## src/rtl/adc_parallel_driver.sv

```systemverilog
// Hardware-mode parallel-bus sequencer for an AD7606-class simultaneous-sampling ADC:
// periodic CONVST, BUSY handshake, then a CS_N/RD_N burst streaming words out as strobes.
module adc_parallel_driver #(
  parameter int NUM_CHANNELS         = 8,
  parameter int SAMPLE_PERIOD_CYCLES = 64,
  parameter int CONVST_HIGH_CYCLES   = 2,
  parameter int RD_LOW_CYCLES        = 2,
  parameter int RD_HIGH_CYCLES       = 1,
  parameter int BUSY_TIMEOUT_CYCLES  = 16
) (
  input  logic        clk,
  input  logic        rst,
  input  logic        busy,
  input  logic [15:0] data_adc,
  output logic        read_n,
  output logic        write_n,
  output logic        chipselect_n,
  output logic        software_mode,
  output logic        serial_mode,
  output logic        standby_n,
  output logic        conv_start_a,
  output logic        conv_start_b,
  output logic        conv_start_c,
  output logic        conv_start_d,
  output logic [15:0] data_out,
  output logic        data_valid
);

  localparam int PW     = $clog2(SAMPLE_PERIOD_CYCLES);
  localparam int MAX_A  = (CONVST_HIGH_CYCLES > BUSY_TIMEOUT_CYCLES) ? CONVST_HIGH_CYCLES
                                                                      : BUSY_TIMEOUT_CYCLES;
  localparam int MAX_B  = (RD_LOW_CYCLES > RD_HIGH_CYCLES) ? RD_LOW_CYCLES : RD_HIGH_CYCLES;
  localparam int CNT_W  = $clog2(((MAX_A > MAX_B) ? MAX_A : MAX_B) + 1);
  localparam int WW     = $clog2(NUM_CHANNELS + 1);

  // state     | meaning
  // IDLE      | strobes inactive, waiting for period counter wrap
  // CONVST    | CONVST A..D high together
  // WAIT_HI   | waiting for BUSY to rise, bounded by timeout
  // WAIT_LO   | conversion running, waiting for BUSY to fall
  // READ_LO   | CS_N and RD_N low for one word
  // READ_HI   | RD_N high gap, CS_N still low
  typedef enum logic [2:0] {
    S_IDLE, S_CONVST, S_WAIT_HI, S_WAIT_LO, S_READ_LO, S_READ_HI
  } state_t;

  state_t             state_q;
  logic [PW-1:0]      period_q, period_d;
  logic [CNT_W-1:0]   cnt_q;
  logic [WW-1:0]      word_q;
  logic               conv_q, read_n_q, cs_n_q, valid_q;
  logic [15:0]        data_q;
  logic               start_req;

  always_comb begin
    period_d = period_q + PW'(1);
    if (period_q == PW'(SAMPLE_PERIOD_CYCLES - 1)) period_d = '0;
  end

  assign start_req = (period_q == '0);

  always_ff @(posedge clk or posedge rst) begin
    if (rst) period_q <= '0;
    else     period_q <= period_d;
  end

  // Capture fires on the edge entering the last low cycle; assumes RD_LOW_CYCLES >= 2.
  always_ff @(posedge clk or posedge rst) begin
    if (rst) begin
      state_q  <= S_IDLE;
      cnt_q    <= '0;
      word_q   <= '0;
      conv_q   <= 1'b0;
      read_n_q <= 1'b1;
      cs_n_q   <= 1'b1;
      data_q   <= '0;
      valid_q  <= 1'b0;
    end else begin
      valid_q <= 1'b0;
      case (state_q)
        S_IDLE: begin
          if (start_req) begin
            state_q <= S_CONVST;
            conv_q  <= 1'b1;
            cnt_q   <= '0;
          end
        end
        S_CONVST: begin
          if (cnt_q == CNT_W'(CONVST_HIGH_CYCLES - 1)) begin
            conv_q  <= 1'b0;
            cnt_q   <= '0;
            state_q <= S_WAIT_HI;
          end else begin
            cnt_q <= cnt_q + CNT_W'(1);
          end
        end
        S_WAIT_HI: begin
          if (busy) begin
            state_q <= S_WAIT_LO;
          end else if (cnt_q == CNT_W'(BUSY_TIMEOUT_CYCLES - 1)) begin
            state_q <= S_IDLE;
          end else begin
            cnt_q <= cnt_q + CNT_W'(1);
          end
        end
        S_WAIT_LO: begin
          if (!busy) begin
            state_q  <= S_READ_LO;
            cs_n_q   <= 1'b0;
            read_n_q <= 1'b0;
            word_q   <= '0;
            cnt_q    <= '0;
          end
        end
        S_READ_LO: begin
          if (cnt_q == CNT_W'(RD_LOW_CYCLES - 2)) begin
            data_q  <= data_adc;
            valid_q <= 1'b1;
          end
          if (cnt_q == CNT_W'(RD_LOW_CYCLES - 1)) begin
            read_n_q <= 1'b1;
            cnt_q    <= '0;
            word_q   <= word_q + WW'(1);
            state_q  <= S_READ_HI;
          end else begin
            cnt_q <= cnt_q + CNT_W'(1);
          end
        end
        S_READ_HI: begin
          if (cnt_q == CNT_W'(RD_HIGH_CYCLES - 1)) begin
            cnt_q <= '0;
            if (word_q < WW'(NUM_CHANNELS)) begin
              read_n_q <= 1'b0;
              state_q  <= S_READ_LO;
            end else begin
              cs_n_q  <= 1'b1;
              state_q <= S_IDLE;
            end
          end else begin
            cnt_q <= cnt_q + CNT_W'(1);
          end
        end
        default: state_q <= S_IDLE;
      endcase
    end
  end

  assign conv_start_a  = conv_q;
  assign conv_start_b  = conv_q;
  assign conv_start_c  = conv_q;
  assign conv_start_d  = conv_q;
  assign read_n        = read_n_q;
  assign chipselect_n  = cs_n_q;
  assign data_out      = data_q;
  assign data_valid    = valid_q;
  assign write_n       = 1'b1;
  assign software_mode = 1'b0;
  assign serial_mode   = 1'b0;
  assign standby_n     = 1'b1;

endmodule

```

## config.mk

```make
export PLATFORM = asap7
export DESIGN_NAME = adc_parallel_driver
export DESIGN_NICKNAME = d
export VERILOG_FILES = /design/src/rtl/adc_parallel_driver.sv
export SDC_FILE = /design/constraint.sdc
export NUM_CORES = 1
export LEC_CHECK = 0
export BUFFER_PORTS_ARGS = -buffer_cell BUFx2_ASAP7_75t_R
export CAP_MARGIN = 20
export CORE_MARGIN = 1
export CORE_UTILIZATION = 40
export CORNER = WC
export DETAILED_ROUTE_END_ITERATION = 12
export PLACE_DENSITY = 0.65
export SYNTH_ARGS = -nofsm -noshare
export SYNTH_HDL_FRONTEND = slang
export SYNTH_SLANG_ARGS = --single-unit
```

## constraint.sdc

```tcl
# times in ps, capacitances in fF
create_clock -name clk -period 470 [get_ports clk]
set_input_delay 94 -clock clk [delete_from_list [all_inputs] [get_ports clk]]
set_output_delay 94 -clock clk [all_outputs]
set_load 10 [all_outputs]
```

==> results.py, run 1 <==
metrics = {
    "route": {
        "drc": 0,
        "wirelength_um": 559,
        "antenna_left": 0,
        "vias_per_cell": 6.019,
        "wl_per_cell_um": 1.511,
        "drtIter0Drc": 53,
        "num_vias": 2227,
        "firstDrtPassIters": 3,
    },
    "setup_path": {
        "critical_path.most_common_cell": "OR4x1",
        "arrival_ps": 497,
        "path_cells": "OR4x1 -> OR4x1 -> NAND3x1 -> AO22x1 -> AO21x1",
        "path_max_fanout": 8,
        "cp_slowest_cell": "DFFASRHQNx1",
        "critPathBufInv": 0,
        "cpPeakStageDelay_ps": 139,
        "crit_family": "simple AND/OR/NAND/NOR gates",
        "critPathRequiredTime_ps": 527,
        "criticalPathCategory": "reg2reg",
        "crit_path_end_kind": "flip-flop",
        "start_kind": "flip-flop",
    },
    "cells_and_area": {
        "regArea_um2": 14.41,
        "area_growth_pct": 20.61,
        "multi_input_area_um2": 13.60,
        "drive_gt1_share_pct": 34.31,
        "num-fill-cells": 435,
        "n_antenna_cell": 0,
        "final_nets": 324,
    },
    "floorplanning": {
        "rows": 32,
        "fp.dieH_um": 10.82,
        "core_area_um2": 75.58,
        "start_util_pct": 41.18,
        "io_pins": 46,
        "die_w_um": 10.82,
        "dieArea_um2": 117.1,
    },
    "logic_synthesis": {
        "netlist_area_um2": 31.13,
        "synthTopCellsByArea": "DFFASRHQNx1 (46%), AO21x1 (7.9%), OA21x2 (7.9%), INVx1 (4.9%), AND3x1 (3.9%)",
        "netlist_instances": 227,
        "yosys_warnings": 1,
        "ys.flop_type": "DFFASRHQNx1",
        "synth_most_common_cell": "DFFASRHQNx1",
        "synth_top_cell_by_area": "DFFASRHQNx1",
        "syn_area_per_cell_um2": 0.1371,
        "netlist_top_cells_count": "DFFASRHQNx1 (38), INVx1 (35), AO21x1 (28), OA21x2 (24), BUFx2 (15)",
        "synth_top_area_share_pct": 46.28,
        "seq_area_frac_synth_pct": 46.28,
        "netlist-cell-type-count": 29,
        "ys_ff_latch": 38,
        "ys_async_sr_fraction_pct": 100.0,
    },
    "placement": {
        "gp_congestion": 0.5459,
        "io_buffer_count": 41,
        "dpl.hpwl_um": 427.7,
    },
    "run": {
        "cap_violations": 0,
    },
    "grt": {
        "grt_max_degree": 22,
        "busiest_layer": "M2",
        "grt_pass1_vias": 2052,
        "m4_usage_pct": 1.854,
        "grt_pass1_wl_um": 914,
        "m3_usage_pct": 12.07,
        "overflow": 0,
        "use_m2_pct": 13.66,
        "grt_util_all_layers_pct": 6.183,
    },
    "power_and_ir_drop": {
        "power.leakage_nw": 397.4,
        "switching_share_pct": 36.81,
        "p_per_area_nw_per_um2": 2997,
        "p_sw_mw": 0.04141,
        "intPower_mw": 0.07070,
        "vdd_drop_max_uv": 798.9,
        "power.clock.fraction_pct": 33.8,
        "pwr-share-seq_pct": 48.0,
        "comb_power_share_pct": 18.3,
    },
    "cts": {
        "htreeDepth": 2,
        "cts_tree": "built",
        "post-cts-setup-buffers": 0,
        "cts-root-buf": "BUFx2",
        "clk_latency_ps": 82,
        "cts_resized": 0,
        "clk_pin_slew_ps": 61,
        "clkSinkCount": 38,
        "cts.hold.buffers_added": 0,
        "cts_buffers": 5,
        "cts.path.max_buffers": 2,
    },
    "sta": {
        "finalSetupViolCount": 0,
        "slew_headroom_pct": 37.90,
        "maxSlewViolCount": 0,
        "whs_ps": 25.74,
        "hold_violations": 0,
        "clock.fmax_ghz": 2.268,
        "min_period_over_period_pct": 93.81,
        "finalClockSkew_ps": 9.837,
        "finalSetupTns_ps": 0,
        "rsz0062_at_grt": "false",
        "tightestPinTransition_ps": 198.7,
        "layout_min_cycle_time_ps": 440.9,
    },
    "min_path": {
        "hold_class": "in2async",
    },
    "outcome": {
        "status": "finished, final reports clean",
    },
}
## worst reg2reg max path: cells and delay by family, from the launching register on
kind,cells,stage delay (ps)
and+or+nand+nor,3,205
AOI/OAI and AO/OA,2,73
DFF,1,139
## sequential cells by signal (all words and copies together) (netlist names)
name / flops
chipselect_n: 1
cnt_q: 5
conv_start_a: 1
data_out: 16
data_valid: 1
period_q: 6
read_n: 1
state_q: 3
word_q: 4
## cells in the final DEF (no fill, tap or decap), drive strengths merged, types with 2 or more instances in the layout
cell and count:
BUF 55, NAND3 2, AO32 2, AO22 3
OR2 4, AO21 28, NAND2 5, OA211 2
INV 38, AND3 14, AND4 4, OA21 24
OAI21 7, AND2 8, DFFASRHQN 38, NOR2 5
OR4 3, OR3 7, TIELO 2, TIEHI 40
XOR2 5, AND5 4, XNOR2 2
## final timing paths
| path | start | to | slack, ps | depth (start not counted) |
|---|---|---|---|---|
| setup / recovery | cnt_q[0] | cnt_q[2] | 29 | 5 |
| hold / removal | rst | data_out[9] | 26 | 2 |
| setup reg to reg | cnt_q[0] | cnt_q[2] | 29 | 5 |
| hold reg to reg | conv_start_a | conv_start_a | 79 | 1 |
| max in group asynchronous | rst | period_q[0] | 309 | 3 |
| min in group clk | data_adc[1] | data_out[1] | 33 | 2 |
## per-stage QoR
step / std cells / power [mW] / util [%] / cell area, um2 / worst slack (ps)
after detailed placement: 362 / 0.07624 / 48.86 / 36.93 / 39.53
final: 370 / 0.1125 / 49.67 / 37.54 / 29.11
after floorplan: 267 / 0.07191 / - / 32.88 / 42.21
after global placement: 362 / 0.07618 / 48.86 / 36.93 / 41.80
after global routing: 370 / 0.1170 / 49.67 / 37.54 / 17.45
after CTS: 370 / 0.1134 / 49.67 / 37.54 / 29.44
## per-layer routing
layer | wire length [um] | vias to the layer above
M1 | - | 870
M2 | 210 | 1217
M3 | 268 | 99
M4 | 44 | 41
M5 | 35 | 0
M6 | 0 | 0
M7 | 0 | -
## cells by family (layout without fill, tap and decap cells)
logic type             count (synthesis)  after routing  share of synthesized area, %
flip-flops                            38             38                         46.28
AND/OR/NAND/NOR                       56             56                         16.91
buffers and inverters                 54             93                         9.742
XOR/XNOR                               7              7                         3.607
other                                  2             42                        0.2810
AO/OA/AOI/OAI                         70             70                         23.19
## layout make-up
cell class	instances	share of cell area (%)
tie	42	4.893
multi-input combinational	133	36.23
timing repair buffer	50	9.786
sequential	38	38.37
inverter	35	4.117
tap	64	4.971
clock inverter	3	0.6602
clock buffer	5	0.9709
## power groups by stage
stage	registers, mW	clock network [mW]	logic, mW
after floorplan	0.0557	0	0.0162
after global placement	0.0557	0	0.0205
after detailed placement	0.0557	0	0.0206
after CTS	0.0540	0.0389	0.0206
after global routing	0.0541	0.0414	0.0215
final	0.0540	0.0380	0.0205
(Power assumes the default switching activity.)
==> run 2: changes to the inputs <==
--- a/config.mk
+++ b/config.mk
@@ -8,10 +8,10 @@
 export BUFFER_PORTS_ARGS = -buffer_cell BUFx2_ASAP7_75t_R
 export CAP_MARGIN = 20
 export CORE_MARGIN = 1
-export CORE_UTILIZATION = 40
+export CORE_UTILIZATION = 55
 export CORNER = WC
 export DETAILED_ROUTE_END_ITERATION = 12
-export PLACE_DENSITY = 0.65
+export PLACE_DENSITY = 0.83
 export SYNTH_ARGS = -nofsm -noshare
 export SYNTH_HDL_FRONTEND = slang
 export SYNTH_SLANG_ARGS = --single-unit
==> run 2 against run 1 <==
- critical path depth unchanged
- sequential cell count unchanged
- register-to-register slack worse by 2 ps
- global-route usage up 1.7 points
- total power up 8.1%
- sequential power about the same
- fmax down 0.41%
- wire length down 3.0%
- setup slack worse by 1.8 ps
- sequential share of layout area up 0.075 points
- cell count down 2.7%
- design area down 0.19%
==> results.py, run 2 (synthesized netlist as in run 1, its figures left out) <==
metrics = {
    "cts": {
        "cts_resized": 0,
        "clk_latency_ps": 79,
        "cts.hold.buffers_added": 0,
        "cts_tree": "built",
        "cts_buffers": 5,
        "post-cts-setup-buffers": 0,
        "clk_pin_slew_ps": 57,
        "cts-root-buf": "BUFx2",
        "htreeDepth": 2,
        "clkSinkCount": 38,
        "cts.path.max_buffers": 2,
    },
    "setup_path": {
        "criticalPathCategory": "reg2reg",
        "critPathRequiredTime_ps": 523,
        "crit_path_end_kind": "flip-flop",
        "path_max_fanout": 8,
        "start_kind": "flip-flop",
        "arrival_ps": 495,
        "reg2reg_depth": 5,
    },
    "sta": {
        "finalSetupViolCount": 0,
        "hold_violations": 0,
        "slew_headroom_pct": 39.99,
        "rsz0062_at_grt": "false",
        "finalSetupTns_ps": 0,
        "layout_min_cycle_time_ps": 442.7,
        "tightestPinTransition_ps": 192.0,
        "maxSlewViolCount": 0,
        "min_period_over_period_pct": 94.20,
        "finalClockSkew_ps": 7.996,
        "clock.fmax_ghz": 2.259,
    },
    "floorplanning": {
        "rows": 27,
        "core_area_um2": 54.33,
        "die_w_um": 9.523,
        "io_pins": 46,
        "dieArea_um2": 90.69,
        "start_util_pct": 57.30,
        "fp.dieH_um": 9.523,
    },
    "grt": {
        "grt_pass1_wl_um": 915,
        "grt_util_all_layers_pct": 7.833,
        "grt_pass1_vias": 2151,
        "overflow": 0,
        "grt_max_degree": 29,
    },
    "cells_and_area": {
        "final_common_cell": "BUFx2",
        "largest_register_ffs": 16,
        "area_growth_pct": 20.38,
        "drive_gt1_share_pct": 34.31,
        "fin_cells": 360,
        "final_nets": 324,
        "layout_common_cells": "BUFx2 (53), TIEHIx1 (40), DFFASRHQNx1 (38), INVx1 (34), AO21x1 (28)",
        "n_antenna_cell": 0,
    },
    "route": {
        "m3_wirelength_um": 259,
        "dr_wl_m4_um": 52,
        "firstDrtPassIters": 3,
        "drc": 0,
        "antenna_left": 0,
        "drtIter0Drc": 38,
        "wirelength_um": 542,
        "wl_per_cell_um": 1.506,
        "wl_m2_um": 197,
        "vias_per_cell": 6.311,
        "num_vias": 2272,
    },
    "min_path": {
        "hold_class": "in2reg",
        "min_delay_path_depth": 2,
    },
    "power_and_ir_drop": {
        "p_per_area_nw_per_um2": 3245,
        "power.leakage_nw": 401.8,
        "vdd_drop_max_uv": 1125,
    },
    "run": {
        "cap_violations": 0,
    },
    "placement": {
        "dpl.hpwl_um": 413,
        "gp_congestion": 0.5348,
        "io_buffer_count": 41,
        "dpl.cell_count": 352,
    },
    "outcome": {
        "status": "finished, final reports clean",
    },
}
-- run 2: changes by cell type in the layout (fill, tap and decap cells not counted), sizes merged --
cell  change
INV       -2
BUF       +2
-- run 2: layout make-up --
cell class,count,area (um2)
clock inverters,1,0.08748
repair buffers,50,3.674
well taps,54,1.575
inverters,35,1.545
tie cells,42,1.837
clock buffers,7,0.7436
fillers,299,16.85
flip-flops and latches,38,14.41
multi-input cells,133,13.60
-- run 2: through the flow --
stage	cell area [um2]	hold slack, ps	utilization (%)	power (mW)	setup slack (ps)
global placement	36.64	80.85	67.45	0.07609	46.99
floorplan	32.88	79.07	-	0.07191	42.21
CTS	37.47	36.71	68.97	0.1220	30.56
finish	37.47	37.33	68.97	0.1216	27.27
detailed placement	36.64	82.50	67.45	0.07622	39.17
global route	37.47	31.36	68.97	0.1253	15.23
-- run 2: final timing paths --
kind	startpoint	to	slack, ps
max in group asynchronous	rst	cnt_q[3]	286
min	data_adc[2]	data_out[2]	37
min reg2reg	conv_start_a	conv_start_a	81
min in group asynchronous	rst	period_q[3]	52
max reg2reg	cnt_q[0]	cnt_q[2]	27
max	cnt_q[0]	cnt_q[2]	27
-- run 2: layer usage --
| layer | part of all wire, % | global-route usage [%] | vias up |
|---|---|---|---|
| M1 | - | - | 870 |
| M2 | 36 | 17.15 | 1227 |
| M3 | 48 | 15.07 | 138 |
| M4 | 9.6 | 2.986 | 37 |
| M5 | 6.1 | 3.359 | 0 |
| M6 | 0 | 0 | 0 |
| M7 | 0 | 0 | - |
-- run 2: critical path: stages (launching register included) --
cell and delay, ps:
DFFASRHQNx1 138, OR4x1 85, OR4x1 72, NAND3x1 48, AO22x1 48, AO21x1 24
-- run 2: where the power goes --
part	switching, mW	internal (mW)	leakage, nW
combinational	0.0143	0.00602	301
clock	0.0250	0.0220	13.7
sequential	0.000436	0.0534	87.5
==> run 3: changes to the inputs <==
--- a/config.mk
+++ b/config.mk
@@ -5,6 +5,7 @@
 export SDC_FILE = /design/constraint.sdc
 export NUM_CORES = 1
 export LEC_CHECK = 0
+export ABC_AREA = 1
 export BUFFER_PORTS_ARGS = -buffer_cell BUFx2_ASAP7_75t_R
 export CAP_MARGIN = 20
 export CORE_MARGIN = 1
==> run 3 against run 2 <==
- cell count grew 5.6%
- die area up 6.7%
- utilization down 1.1 points
- register-to-register slack hardly changed
- via count is 2.1% lower
- setup slack improved by 0.29 ps
- first-iteration DRC count is 32% lower
- synthesized cell count increased by 7.9%
- sequential share of layout area fell by 2.4 points
- clock power about the same
- largest cell class is now multi-input gates
==> results.py, run 3 <==
metrics = {
    "grt": {
        "m3_usage_pct": 14.06,
        "m4_usage_pct": 2.372,
        "grt_util_all_layers_pct": 7.118,
        "grt_pass1_wl_um": 901,
        "overflow": 0,
        "use_m2_pct": 15.65,
        "grt_max_degree": 34,
        "busiest_layer": "M2",
        "grt_pass1_vias": 2065,
    },
    "setup_path": {
        "crit_path_end_kind": "flip-flop",
        "criticalPathCategory": "reg2reg",
        "cpPeakStageDelay_ps": 155,
        "cp_slowest_cell": "DFFASRHQNx1",
        "critPathBufInv": 1,
        "critical_path.most_common_cell": "NAND2x2",
        "crit_family": "flip-flops",
        "arrival_ps": 495,
        "critPathRequiredTime_ps": 523,
        "start_kind": "flip-flop",
        "path_cells": "NAND2x2 -> NOR2x2 -> INVx1 -> NAND2x2 -> NAND2x2 -> OA21x2",
        "path_max_fanout": 6,
    },
    "placement": {
        "gp_congestion": 0.5272,
        "dpl.hpwl_um": 429.6,
        "dp_slack_ps": 39.01,
        "io_buffer_count": 41,
        "dpl.cell_count": 372,
    },
    "cells_and_area": {
        "area_growth_pct": 18.22,
        "num-fill-cells": 338,
        "largest_register_ffs": 16,
        "n_antenna_cell": 0,
        "drive_gt1_share_pct": 25.93,
        "final_nets": 342,
        "fin_cells": 380,
        "layout_common_cells": "BUFx2 (48), INVx1 (42), TIEHIx1 (40), DFFASRHQNx1 (38), NOR2x1 (31)",
        "final_common_cell": "BUFx2",
    },
    "logic_synthesis": {
        "syn_area_per_cell_um2": 0.1378,
        "yosys_warnings": 1,
        "synth_top_cell_by_area": "DFFASRHQNx1",
        "netlist_top_cells_count": "INVx1 (43), DFFASRHQNx1 (38), NOR2x1 (31), AO21x1 (25), OAI21x1 (21)",
        "ys_ff_latch": 38,
        "synth_most_common_cell": "INVx1",
        "netlist_area_um2": 33.77,
        "synthTopCellsByArea": "DFFASRHQNx1 (43%), NOR2x1 (8.0%), OAI21x1 (7.3%), AO21x1 (6.5%), INVx1 (5.6%)",
        "synth_top_area_share_pct": 42.66,
        "seq_area_frac_synth_pct": 42.66,
        "netlist-cell-type-count": 30,
        "ys_async_sr_fraction_pct": 100.0,
        "ys.flop_type": "DFFASRHQNx1",
        "netlist_instances": 245,
    },
    "floorplanning": {
        "rows": 28,
        "fp.dieH_um": 9.835,
        "die_w_um": 9.835,
        "start_util_pct": 57.44,
        "dieArea_um2": 96.73,
        "core_area_um2": 58.79,
        "io_pins": 46,
    },
    "sta": {
        "finalSetupTns_ps": 0,
        "rsz0062_at_grt": "false",
        "slew_headroom_pct": 48.60,
        "min_period_over_period_pct": 94.14,
        "tightestPinTransition_ps": 164.5,
        "finalClockSkew_ps": 8.474,
        "worst_slack_ps": 27.56,
        "clock.fmax_ghz": 2.260,
        "layout_min_cycle_time_ps": 442.4,
        "hold_violations": 0,
        "maxSlewViolCount": 0,
        "finalSetupViolCount": 0,
    },
    "route": {
        "dr_wl_m4_um": 48,
        "wl_per_cell_um": 1.439,
        "wl_m2_um": 203,
        "drtIter0Drc": 26,
        "m3_wirelength_um": 266,
        "vias_per_cell": 5.853,
        "wirelength_um": 547,
        "firstDrtPassIters": 2,
        "num_vias": 2224,
        "drc": 0,
        "antenna_left": 0,
    },
    "outcome": {
        "status": "finished, final reports clean",
    },
    "cts": {
        "cts_resized": 0,
        "clkSinkCount": 38,
        "htreeDepth": 2,
        "cts.path.max_buffers": 2,
        "clk_latency_ps": 81,
        "cts.hold.buffers_added": 0,
        "cts_buffers": 5,
        "cts_tree": "built",
        "cts-root-buf": "BUFx2",
        "clk_pin_slew_ps": 57,
        "post-cts-setup-buffers": 0,
    },
    "min_path": {
        "hold_class": "in2reg",
    },
    "power_and_ir_drop": {
        "p_sw_mw": 0.2662,
        "comb_power_share_pct": 63.1,
        "power.clock.fraction_pct": 9.5,
        "vdd_drop_max_uv": 2962,
        "p_per_area_nw_per_um2": 12480,
        "pwr-share-seq_pct": 27.4,
        "power_mw": 0.4981,
        "switching_share_pct": 53.45,
        "intPower_mw": 0.2315,
        "power.leakage_nw": 370.3,
    },
    "run": {
        "cap_violations": 0,
    },
}
[run 3: cell type report]
cell class	instances	area [um2]	share of cell area, %
timing repair buffer	44	3.222	8.072
clock buffer	7	0.7436	1.863
sequential	38	14.41	36.08
tap	56	1.633	4.091
clock inverter	1	0.08748	0.2191
inverter	48	2.274	5.698
tie	42	1.837	4.602
multi-input combinational	144	15.72	39.37
[run 3: routing by layer]
metal  up-vias  share of wire [%]
M7           -                  0
M6           0                  0
M5           0                4.9
M4          30                8.8
M3         126                 49
M2        1209                 37
M1         859                  -
[run 3: through the flow]
stage | util, % | cell area, um2 | hold slack, ps
2_1_floorplan | - | 35.52 | 79.36
3_3_place_gp | 66.49 | 39.09 | 83.01
3_5_place_dp | 66.49 | 39.09 | 83.61
4_1_cts | 67.91 | 39.92 | 32.17
5_1_grt | 67.91 | 39.92 | 26.81
6_report | 67.91 | 39.92 | 32.39
[run 3: cell families (layout without fill, tap and decap cells)]
family | Yosys count | after routing | share of synthesized area (%)
xor+xnor | 8 | 8 | 3.800
compound gates | 54 | 54 | 16.58
simple gates | 82 | 82 | 26.17
flops | 38 | 38 | 42.66
buf+inv | 61 | 100 | 10.54
other cells | 2 | 42 | 0.2591
[run 3: worst paths after layout]
check,slack [ps],cells past startpoint,start,end
worst max-delay path,28,6,state_q[1],word_q[0]
worst min-delay path,32,2,data_adc[2],data_out[2]
worst max register to register,28,6,state_q[1],word_q[0]
worst min register to register,83,0,period_q[0],period_q[0]
max in group asynchronous,300,3,rst,data_valid
min in group asynchronous,39,2,rst,cnt_q[4]
[run 3: power by group through the flow]
stage / combinational, mW / sequential (mW) / clock, mW
floorplan: 0.289 / 0.130 / 0
global placement: 0.311 / 0.138 / 0
detailed placement: 0.314 / 0.139 / 0
CTS: 0.315 / 0.137 / 0.0479
global route: 0.327 / 0.139 / 0.0499
finish: 0.314 / 0.137 / 0.0473
